## config.mk

```make
export PLATFORM = ihp-sg13g2
export DESIGN_NAME = shared_buffer_ctrl
export DESIGN_NICKNAME = d
export VERILOG_FILES = /design/src/rtl/shared_buffer_ctrl.sv
export SDC_FILE = /design/constraint.sdc
export NUM_CORES = 1
export LEC_CHECK = 0
export ABC_AREA = 1
export BUFFER_PORTS_ARGS = -buffer_cell sg13g2_buf_2
export CAP_MARGIN = 20
export CORE_MARGIN = 22
export CORE_UTILIZATION = 51
export DETAILED_ROUTE_END_ITERATION = 12
export PLACE_DENSITY = 0.76
export SLEW_MARGIN = 20
export SYNTH_ARGS = -nofsm -noshare
export SYNTH_HDL_FRONTEND = slang
export SYNTH_SLANG_ARGS = --single-unit
```

## constraint.sdc

```tcl
create_clock -name clk -period 1.02 [get_ports clk]
set_input_delay 0.255 -clock clk [delete_from_list [all_inputs] [get_ports clk]]
set_output_delay 0.255 -clock clk [all_outputs]
set_load 0.005 [all_outputs]
```

## src/rtl/shared_buffer_ctrl.sv

```systemverilog
// Front-end for the shared-memory multi-list linked list: owns the payload RAM,
// serialises push/pop to the list and round-robins dequeue requests across lists.
module shared_buffer_ctrl #(
  parameter int unsigned NUM_ELEMS = 4,
  parameter int unsigned NUM_LISTS = 2,
  parameter int unsigned WIDTH     = 8,
  parameter int unsigned PTR_WIDTH = $clog2(NUM_ELEMS)
) (
  input  logic                 clk,
  input  logic                 rst_n,
  input  logic                 enq_valid,
  input  logic [NUM_LISTS-1:0] enq_list,
  input  logic [WIDTH-1:0]     enq_data,
  output logic                 enq_ready,
  input  logic [NUM_LISTS-1:0] deq_req,
  output logic                 deq_valid,
  input  logic                 deq_ready,
  output logic [WIDTH-1:0]     deq_data,
  output logic [NUM_LISTS-1:0] deq_list,
  output logic                 enq_err,
  output logic [NUM_LISTS-1:0] ll_push,
  output logic [NUM_LISTS-1:0] ll_pop,
  input  logic                 ll_full,
  input  logic [NUM_LISTS-1:0] ll_empty,
  input  logic [PTR_WIDTH-1:0] ll_free_ptr,
  input  logic [PTR_WIDTH-1:0] ll_popped_head
);

  localparam int unsigned LIST_W = (NUM_LISTS > 1) ? $clog2(NUM_LISTS) : 1;

  typedef enum logic {
    PRIO_PUSH = 1'b0,
    PRIO_POP  = 1'b1
  } prio_t;

  prio_t                prio_q, prio_d;
  logic [LIST_W-1:0]    rr_ptr, rr_next, grant_idx;
  logic [NUM_LISTS-1:0] eligible, grant;
  logic                 grant_found;
  logic                 out_free, cand_push, cand_pop, do_push, do_pop, enq_onehot;
  logic [WIDTH-1:0]     ram [NUM_ELEMS];

  assign eligible   = deq_req & ~ll_empty;
  assign out_free   = ~deq_valid | deq_ready;
  assign cand_push  = enq_valid & ~ll_full;
  assign cand_pop   = (|eligible) & out_free;
  assign enq_onehot = (enq_list != '0) && ((enq_list & (enq_list - 1'b1)) == '0);

  // Only one list operation per cycle; prio decides contested cycles only.
  assign do_push = rst_n & cand_push & (~cand_pop | (prio_q == PRIO_PUSH));
  assign do_pop  = rst_n & cand_pop & (~cand_push | (prio_q == PRIO_POP));

  assign enq_ready = do_push;
  assign ll_push   = (do_push && enq_onehot) ? enq_list : '0;
  assign ll_pop    = do_pop ? grant : '0;

  always_comb begin : rr_arb
    int unsigned idx;
    idx         = 0;
    grant       = '0;
    grant_idx   = '0;
    grant_found = 1'b0;
    for (int unsigned i = 0; i < NUM_LISTS; i++) begin
      idx = (32'(rr_ptr) + i) % NUM_LISTS;
      if (!grant_found && eligible[idx]) begin
        grant_found = 1'b1;
        grant[idx]  = 1'b1;
        grant_idx   = LIST_W'(idx);
      end
    end
  end

  assign rr_next = (grant_idx == LIST_W'(NUM_LISTS - 1)) ? '0 : grant_idx + 1'b1;

  always_comb begin
    prio_d = prio_q;
    if (cand_push && cand_pop) begin
      prio_d = (prio_q == PRIO_PUSH) ? PRIO_POP : PRIO_PUSH;
    end
  end

  always_ff @(posedge clk) begin
    if (|ll_push) begin
      ram[ll_free_ptr] <= enq_data;
    end
  end

  always_ff @(posedge clk or negedge rst_n) begin
    if (!rst_n) begin
      deq_valid <= 1'b0;
      deq_data  <= '0;
      deq_list  <= '0;
      enq_err   <= 1'b0;
      rr_ptr    <= '0;
      prio_q    <= PRIO_PUSH;
    end else begin
      prio_q <= prio_d;
      if (enq_ready && !enq_onehot) begin
        enq_err <= 1'b1;
      end
      // The list presents the popped head combinationally, so the payload is
      // captured at the same edge the pop strobe takes effect.
      if (do_pop) begin
        deq_valid <= 1'b1;
        deq_data  <= ram[ll_popped_head];
        deq_list  <= grant;
        rr_ptr    <= rr_next;
      end else if (deq_ready) begin
        deq_valid <= 1'b0;
      end
    end
  end

endmodule

```

== Word level (Yosys, flattened, before mapping) ==
Memories as Yosys holds them, arrays and structs flattened. A register that Yosys moved wholly into a read port is not among the register bits.
Cells that the tools add are included.
W data, S select, Z words.

* Bitwise gates (word level): 18
* Multiplexer cells: 21
* Order comparisons: 4
* Reduce and logical (&&, ||, !) cells: 15
* $add $sub $neg: 3

{| class="wikitable"
|+ Operators with widths
! operator !! count
|-
| $mux W1 || 15
|-
| $mux W2 || 4
|-
| $logic_and A1 B1 Y1 || 7
|-
| $and A1 B1 Y1 || 6
|-
| $not A1 Y1 || 5
|-
| $and A2 B2 Y2 || 2
|-
| $lt A1 B2 Y1 const B || 2
|-
| $reduce_bool A2 Y1 || 2
|-
| $reduce_or A2 Y1 || 2
|-
| $logic_not A1 Y1 || 3
|-
| $or A1 B1 Y1 || 3
|-
| $add A1 B1 Y1 const B || 2
|-
| $demux W1 S1 || 2
|-
| $ge A1 B1 Y1 const B || 2
|-
| $logic_not A2 Y1 || 1
|-
| $not A2 Y2 || 1
|-
| $or A2 B2 Y2 || 1
|-
| $sub A2 B1 Y2 const B || 1
|}

* Register bits after elaboration: 6
* Memories: 1
* Bits of input ports: 23
* Output and inout port bits: 17
* Memory bits (writable): 32

{| class="wikitable"
|+ Memory list
! memory !! depth !! width !! rd ports !! clocked after Yosys merged registers in !! wr ports !! line !! source
|-
| ram || 4 || 8 || 1 || 1 || 1 || 41 || <nowiki>logic [WIDTH-1:0] ram [NUM_ELEMS];</nowiki>
|}

== Depth between registers and ports, before layout ==
Gate-level depths: netlist of run 1.

* Depth after elaboration: 12
* Gate-level depth with buffers: 10
* Gate-level depth less buffers: 9

== Worst setup path after synthesis of run 1 ==
Ideal clock, no wire load.

* Kind: input port to output port
* Start: input ll_empty[0]
* End: output ll_pop[0]
* Arrival: 0.797 ns
* Stages: 8
* Setup slack: -0.032 ns
* Buffers on the path: 1
* Cells stage by stage: inv_1 nand2_1 nand2_2 nand2_1 nor3_1 buf_4 inv_2 nor2_1

* Word-level cells in the longest chain between the ends: 9
* Elaborated cells on any way between the ends: 17
* Those cells by class: mux: 8; bitwise: 6; reduce/logical: 3

{| class="wikitable"
|+ Ends and longest elaborated chain
! element !! line !! source
|-
| start: declaration || 24 || <nowiki>input logic [NUM_LISTS-1:0] ll_empty,</nowiki>
|-
| $not A2 Y2 * || 43 || <nowiki>assign eligible = deq_req & ~ll_empty;</nowiki>
|-
| $and A2 B2 Y2 * || 43 ||
|-
| $mux W1 (implied by the code) (2 in series) || 65 || <nowiki>if (!grant_found && eligible[idx]) begin</nowiki>
|-
| $mux W1 || 65 ||
|-
| $logic_not A1 Y1 || 65 ||
|-
| $logic_and A1 B1 Y1 || 65 ||
|-
| $mux W2 || 65 ||
|-
| $mux W2 * || 55 || <nowiki>assign ll_pop = do_pop ? grant : '0;</nowiki>
|-
| end: declaration || 22 || <nowiki>output logic [NUM_LISTS-1:0] ll_pop,</nowiki>
|}

Mark *: on every way between the ends. The rest lies on a longest branch, timed or not. The select of a mux whose other input is x is not followed.

== Worst setup path after layout of run 1 ==
* Start: register deq_valid
* End: register deq_valid

* Word-level cells in the longest chain between the ends: 6
* Elaborated cells on any way between the ends: 7
* Those cells by class: mux: 1; bitwise: 5; reduce/logical: 1

{| class="wikitable"
|+ Ends and longest elaborated chain
! element !! line !! source
|-
| start: declaration || 16 || <nowiki>output logic deq_valid,</nowiki>
|-
| start signal: assignment || 90 || <nowiki>deq_valid <= 1'b0;</nowiki>
|-
| start signal: assignment || 104 || <nowiki>deq_valid <= 1'b1;</nowiki>
|-
| start signal: assignment || 109 || <nowiki>deq_valid <= 1'b0;</nowiki>
|-
| $not A1 Y1 * || 44 || <nowiki>assign out_free = ~deq_valid | deq_ready;</nowiki>
|-
| $or A1 B1 Y1 * || 44 ||
|-
| $and A1 B1 Y1 * || 46 || <nowiki>assign cand_pop = (|eligible) & out_free;</nowiki>
|-
| $and A1 B1 Y1 * (2 in series) || 51 || <nowiki>assign do_pop = rst_n & cand_pop & (~cand_push | (prio_q == PRIO_POP));</nowiki>
|-
| $mux W1 or $reduce_bool A2 Y1 (tied branches) || n/a ||
|}

Mark *: on every way between the ends. The rest lies on a longest branch, timed or not.
A chain may end at the register's enable or synchronous reset.

==> results of run 1 <==
-- critical path, cell delays in order (launching register included) --
cell and delay, ps:
dfrbpq_1 190, nand2b_1 120, buf_1 100, buf_1 60, buf_2 70, buf_1 70, buf_1 70, buf_1 60
buf_1 60, buf_1 70, buf_1 80, buf_1 70, buf_1 60, nand2_1 30
-- kinds of logic (layout without fill, tap and decap cells) --
| family | after synthesis | in the layout | share of synthesized area (%) |
|---|---|---|---|
| simple gates | 128 | 128 | 25.30 |
| flops | 46 | 46 | 54.74 |
| compound gates | 37 | 37 | 8.330 |
| buf+inv | 37 | 141 | 7.228 |
| mux | 8 | 8 | 3.526 |
| xor+xnor | 2 | 2 | 0.7052 |
| other cells | 1 | 32 | 0.1763 |
-- power by group through the flow --
stage	logic, mW	registers (mW)	clock network, mW
2_1_floorplan	0.383	3.23	0
3_3_place_gp	0.651	3.26	0
3_5_place_dp	0.670	3.27	0
4_1_cts	0.734	3.24	0.733
5_1_grt	0.838	3.27	0.796
6_report	0.752	3.24	0.714
-- state kept, by name (all words and copies together), names as in the netlist --
signal and flops:
enq_err 1, deq_list 2, ram 32, rr_ptr 1, deq_data 8, deq_valid 1
prio_q 1
-- per-stage QoR --
step           hold slack (ps)  setup TNS, ps
4_1_cts                  207.0          -2165
3_3_place_gp             268.6          -5024
5_1_grt                  203.2          -7899
2_1_floorplan            265.6              0
6_report                 216.9          -4676
3_5_place_dp             279.0          -6305
-- final timing paths --
| check | cells past startpoint | slack [ps] | end | startpoint |
|---|---|---|---|---|
| hold reg to reg | 2 | 290 | enq_err | enq_err |
| hold / removal | 3 | 220 | ram[3][2] | enq_data[2] |
| max in group asynchronous | 3 | 320 | deq_list[1] | rst_n |
| setup reg to reg | 13 | -210 | deq_valid | deq_valid |
| min in group asynchronous | 2 | 450 | deq_data[4] | rst_n |
| setup / recovery | 13 | -210 | deq_valid | deq_valid |
-- cell usage in the layout (no fill, tap or decap), types with 10 or more instances in the layout --
cell       n
dfrbpq_1  46
nand3_1   38
inv_1     23
buf_1     46
buf_4     13
buf_2     49
o21ai_1   25
tiehi     32
nand2_1   64
a21oi_1   10
-- routing by layer --
layer	share of wire (%)	global-route usage (%)
Metal5	0	0
Metal2	59	16.91
Metal3	40	9.619
Metal4	1.5	0
-- area by class of cell --
| class | instances | share of cell area, % |
|---|---|---|
| multi-input combinational | 175 | 29.67 |
| clock buffer | 9 | 2.430 |
| sequential | 46 | 41.92 |
| tie | 32 | 4.320 |
| inverter | 23 | 2.396 |
| clock inverter | 2 | 0.2025 |
| timing repair buffer | 107 | 19.07 |
-- synthesized netlist by cell type --
master	n
buf_4	3
inv_2	2
nor3_1	4
nor2_1	9
nor2_2	2
tiehi	1
nor3_2	1
nand2b_1	1
buf_2	7
a21o_1	2
mux2_1	8
o21ai_1	25
dfrbpq_1	46
nand2_2	2
buf_8	2
nor2b_2	1
buf_1	2
xor2_1	2
nand3_1	38
a21oi_1	10
and3_1	1
nand2_1	69
inv_1	21
-- what timing repair did --
item,in CTS,in global routing
pin swaps,36,10
setup endpoints to repair,11,46
resized for setup,11,7
setup buffers,18,6
==> summary by stage, run 1 <==
Run status
The flow ran to the end, but the final reports show violations. The checks that failed: setup timing.

Global routing
The first global-routing pass estimated ~13000 um of wire. The largest net degree at the start of global routing is 9. Summed over all layers, the global routing overflow is 0.

The combined global-route utilization of all metal layers is 6.398%. The via count of the first global-routing pass is 2128. The initial antenna violation count came to 0.

Logic synthesis
The synthesized area per cell is 15.90 um2. Summing every instance area after synthesis gives roughly 4100 um2. The largest total area in the synthesized netlist belongs to dfrbpq_1. In this run, synthesis produced a sequential element count of 46.

Synthesis instantiated 23 different standard cells from the library. The count of synthesis-stage warnings from yosys is 1. The instance count of the mapped netlist is between 200 and 300. After synthesis, the cell types taking the most area are dfrbpq_1, nand2_1, nand3_1, o21ai_1, mux2_1. The top cell type by area accounts for between 50% and 60% of the synthesized area. The sequential-to-total area share from yosys stat is 54.74%.

STA
The count of pins over their slew limit is 0. The post-layout worst setup margin is -213.6 ps. Setup repair after global routing could not meet its margin everywhere. The maximum clock frequency is slightly above 800 MHz. The final hold violation count is 0. The maximum clock skew at final layout is ~7.2 ps. The share of the clock period used by the worst path after layout is 120.9%. The number of max-fanout violations in the final report is 0.

The slew at the pin with the worst max-slew slack is roughly 220 ps. The routed design could run at a clock period as short as between 1000 and 1500 ps. Setup violations remaining at the end of the flow were counted as 38. The normalized max-slew margin is approximately nine tenths.

Die
The effective utilization at floorplan is 52.76%. The floorplan die area is 17910 um2. The number of primary I/O pins is 40. Measured along the x axis, the die boundary spans about 130 um. Row generation in the floorplan step produced 23 rows. During tapcell insertion the tool placed 0 well taps. The floorplan step set the die height to about 130 um. The region available for standard cell placement spans between 7000 and 8000 um2.

Pwr
The peak ir drop on the vdd network is around 6.1 mV. The post-layout total power is roughly 4.7 mW. In this run, flip-flops and latches consume between 60% and 70% of the power.

The leakage power of the design is approximately 180 nW. Combinational logic is responsible for around 16% of the overall power. In this run the power density over the cells is slightly below 900 nW/um2. The internal power component is around 3.8 mW.

In this run switching power makes up just under 20% of total power. The clock network burns roughly 15% of the power. For this design the total switching power over the nets is between 0.9 and 1 mW.

Final layout
Relative to the synthesized area, the layout overhead comes to 30.59%. The count of inserted antenna diode cells is 0. The area of all sequential standard cells is about 2300 um2. The net count reported at finish is about 420. The multi-input combinational cells in the finished layout cover a total of about 1600 um2. The filler cells instantiated in the layout total between 300 and 400. The final instance area is between 5000 and 6000 um2. The post-route netlist has between 20 and 25% of its cells at a drive strength greater than 1. The filler-free cell count of the finished design is a little under 400. The end-of-flow core utilization is slightly below 70%.

Critical path
The data required time at the worst endpoint is between 1000 and 1500 ps. The maximum fanout along the worst path is 3. The sort of element at the start of the critical path is a flop. The signal arrival time at the worst endpoint is between 1000 and 1500 ps. The critical path class is reg -> reg. The critical path endpoint category is a flop.

Detailed routing
The wire length after detailed routing is 8304 um. The iteration-0 DRC count of the detailed router is about 100. The Metal4 layer wire length in the routed design is roughly 130 um. The final route contains about 2100 vias. The routed length per placed instance is 21.08 um.

In the routed layout, each cell is associated on average with a via count of ~5.3. The detailed-routing wirelength on Metal2 is between 4000 and 5000 um. Before antenna repair, the detailed router went through 4 iterations. In the routed design, unresolved DRC markers number 0. The wire length on Metal3 is 3305 um.

In this run the remaining antenna-violating nets after routing total 0.

CTS
The count of clock tree sinks is 46. TritonCTS built the clock tree. In this run, CTS created clock tree buffers numbering 9. The clock slew at the register clock pins of the worst setup and hold paths is about 50 ps. The number of levels in the clock H-tree is 3. For the worst-skew pair, the clock arrives at the later sink with an insertion delay of approximately 230 ps. The cts-stage hold buffer count is 0.

The cell at the root of the clock tree is buf_4. The maximum buffer depth of the clock tree is 2.

Placed design
The number of buffers added on ports is 39. The congestion estimate from routability-driven global placement came to 0.4817. The placement-stage cell area is 4959 um2.

The half-perimeter wire length after placement is 6173 um. The worst-case setup slack after placement is -172.1 ps. The count of placed standard cells including taps is 360.

Worst hold path
The type of the tightest min-delay check is in -> reg.

Flow run
The tool flagged a number of max-cap violations equal to 0.
No activity file was read; power rests on OpenSTA's default activity.
==> run 2, diff against run 1 <==
- RECOVER_POWER: default -> 100
==> run 2 against run 1 <==
Effect of this change: the run still ends with setup timing unresolved; via count increased by 1.6%; worst setup slack got worse by 8.4 ps; final area decreased by 0.41%; core utilization decreased by 0.28 points; sequential cell count unchanged; clock-buffer cell count unchanged; sequential share of layout area increased by 0.17 points; critical path type unchanged; critical endpoint unchanged; highest routed layer unchanged.
==> summary by stage, run 2 (same netlist as run 1, synthesis figures left out) <==
Pwr
The leakage power of the design is 183.6 nW (+0.37%). The power per standard cell area came to 873.8 nW/um2 (-0.22%). The peak ir drop on the vdd network is 5.640 mV (-7.1%). The post-layout total power is 4.679 mW (-0.62%).

Detailed routing
The detailed-routing wirelength on Metal2 is 4787 um (-1.7%). The wire length after detailed routing is 8306 um (about the same). The iteration-0 DRC count of the detailed router is 100 (-0.99%). The detailed-route DRC error count is 0 (unchanged). The routed length per placed instance is 21.08 um (about the same). The wire length on Metal3 was 3323 um (+0.54%). The count of antenna-violating nets left after detailed routing was 0 (unchanged). The Metal4 layer wire length in the routed design is 196 um (+54%). The total number of vias came to 2115 (+1.6%).

The via-per-instance ratio was 5.368 (+1.6%). The number of detailed-route iterations in the first pass came to 4 (unchanged).

Critical path
The startpoint of the most critical setup path is deq_valid. The sort of element at the start of the critical path is a flop. The worst register-to-register path begins at deq_valid. The number of cells on the worst reg-to-reg path is 13 (unchanged). The maximum fanout along the worst path is 3 (unchanged). The destination of the worst register-to-register timing path is deq_valid.

The worst setup path endpoint is deq_valid. The critical path class is reg -> reg. The signal arrival time at the worst endpoint is 1360 ps (about the same). The worst setup path is captured at a flop.

The slack of the worst reg-to-reg path is -220 ps (about the same). The data required time at the worst endpoint is 1130 ps (about the same).

STA
The normalized max-slew margin came to 91.01% (about the same). The setup-violating endpoint count in the final report was 38 (unchanged). The number of max-fanout violations in the final report is 0 (unchanged). The maximum clock skew at final layout is 7.097 ps (-0.1275 ps).

The final hold violation count is 0 (unchanged). The final total negative setup slack came to -4863 ps (-186.9 ps). The post-layout worst setup margin was -222.0 ps (-8.440 ps). Setup repair after global routing could not meet its margin everywhere. The post-layout minimum cycle time was 1242 ps (+8.440 ps). The count of pins over their slew limit was 0 (unchanged). The share of the clock period used by the worst path after layout was 121.8% (+0.83 points). The maximum clock frequency is 805.1 MHz (-0.68%). The slew at the pin with the worst max-slew slack came to 225.5 ps (+1.850 ps).

CTS
The number of levels in the clock H-tree is 3 (unchanged). The clock latency reported for the late side of the worst-skew pair is 230 ps (about the same). The maximum buffer depth of the clock tree is 2 (unchanged). The count of clock tree sinks is 46 (unchanged). The clock slew at the register clock pins of the worst setup and hold paths is 50 ps (about the same).

The cell at the root of the clock tree is buf_4. The clock buffer count from CTS is 9 (unchanged). TritonCTS built the clock tree.

Final layout
The share of cells above drive strength 1 is 18.78% (-3.0 points). The area of all sequential standard cells is 2253 um2 (unchanged). The number of filler cells placed in the layout is 386 (+1.0%). The count of inserted antenna diode cells is 0 (unchanged).

The net count reported at finish is 417 (unchanged). The library cells used most frequently in the layout, excluding fill and tap cells, are nand2_1, buf_1, dfrbpq_1. The largest register by flop count is ram.

The area growth from synthesis to layout is 30.06%. The most common cell after layout, fill and taps aside is nand2_1. The number of flip-flops under the largest register name is 32 (unchanged). The largest registers in the layout are ram x32, deq_data x8, deq_list x2. The area of the multi-input gates is 1595 um2 (unchanged).

Global routing
The initial antenna violation count was 0 (unchanged). The via count of the first global-routing pass is 2128 (unchanged). The largest net degree at the start of global routing is 9 (unchanged). The first-pass GRT wire length is 12760 um (unchanged). The combined global-route utilization of all metal layers is 6.398% (unchanged). The remaining global-route overflow was 0 (unchanged).

Run status
The checks that failed: setup timing. The run finished, with violations left.

Flow run
The count of maximum capacitance violations came to 0 (unchanged).

Worst hold path
The worst hold path begins at enq_data[2]. The type of the tightest min-delay check is in -> reg.

Die
The count of standard-cell rows is 23 (unchanged). The effective utilization at floorplan was 52.76% (unchanged). The floorplan die area was 17910 um2 (unchanged). The number of primary I/O pins came to 40 (unchanged). The horizontal extent of the die was 133.8 um (unchanged). The vertical die dimension is 133.8 um (unchanged). The core area came to 7804 um2 (unchanged).

The number of well taps is 0 (unchanged).

Placed design
The number of buffers added on ports is 39 (unchanged). The half-perimeter wire length after placement came to 6173 um (unchanged). The final weighted congestion of routability-driven global placement is 0.4817 (unchanged).
-- run 2: cell count changes in the layout (fill, tap and decap cells not counted) --
cell / delta
buf_1: +12
buf_2: -12
-- run 2: final cells by class --
class | instances | share of cell area, %
clock inverter | 2 | 0.2033
tie | 32 | 4.338
timing repair buffer | 107 | 18.74
multi-input combinational | 175 | 29.79
clock buffer | 9 | 2.440
inverter | 23 | 2.406
sequential | 46 | 42.09
-- run 2: worst max-delay path, cell delays in order (launching register included) --
cell      delay (ps)
dfrbpq_1         190
nand2b_1         120
buf_1            100
buf_1             70
buf_2             70
buf_1             70
buf_1             70
buf_1             60
buf_1             60
buf_1             80
buf_1             80
buf_1             70
buf_1             60
nand2_1           30
-- run 2: worst min-delay path by stage --
stage          slack [ps]   endpoint  cells after the start
2_1_floorplan         270  ram[2][0]                      2
3_3_place_gp          270    enq_err                      2
3_5_place_dp          280  ram[2][6]                      2
4_1_cts               210  ram[3][2]                      3
5_1_grt               200  ram[2][7]                      3
6_report              220  ram[3][2]                      3
-- run 2: per-layer routing --
| layer | up-vias | part of all wire (%) | GRT usage (%) |
|---|---|---|---|
| Metal1 | 1119 | - | - |
| Metal5 | - | 0 | 0 |
| Metal4 | 0 | 2.4 | 0 |
| Metal2 | 957 | 58 | 16.91 |
| Metal3 | 39 | 40 | 9.619 |
-- run 2: report_power, final --
group / internal [mW] / switching (mW)
logic: 0.363 / 0.361
registers: 3.08 / 0.158
clock network: 0.330 / 0.384
total: 3.78 / 0.904
-- run 2: metrics by stage --
step / hold slack (ps) / utilization, % / instance area [um2] / setup WS, ps / std cells
finish: 217.1 / 68.61 / 5354 / -222.0 / 394
global route: 203.2 / 68.61 / 5354 / -285.4 / 394
CTS: 207.0 / 68.10 / 5314 / -130.4 / 389
detailed placement: 279.0 / 63.54 / 4959 / -172.1 / 360
global placement: 268.6 / 63.54 / 4959 / -137.3 / 360
floorplan: 265.6 / - / 4353 / 6.662 / 290
-- run 2: repair_timing --
action | CTS | global route
setup buffers | 18 | 6
hold buffers | 0 | 0
endpoints found under the setup margin | 11 | 46
resized for setup | 11 | 7
pin swaps | 36 | 10
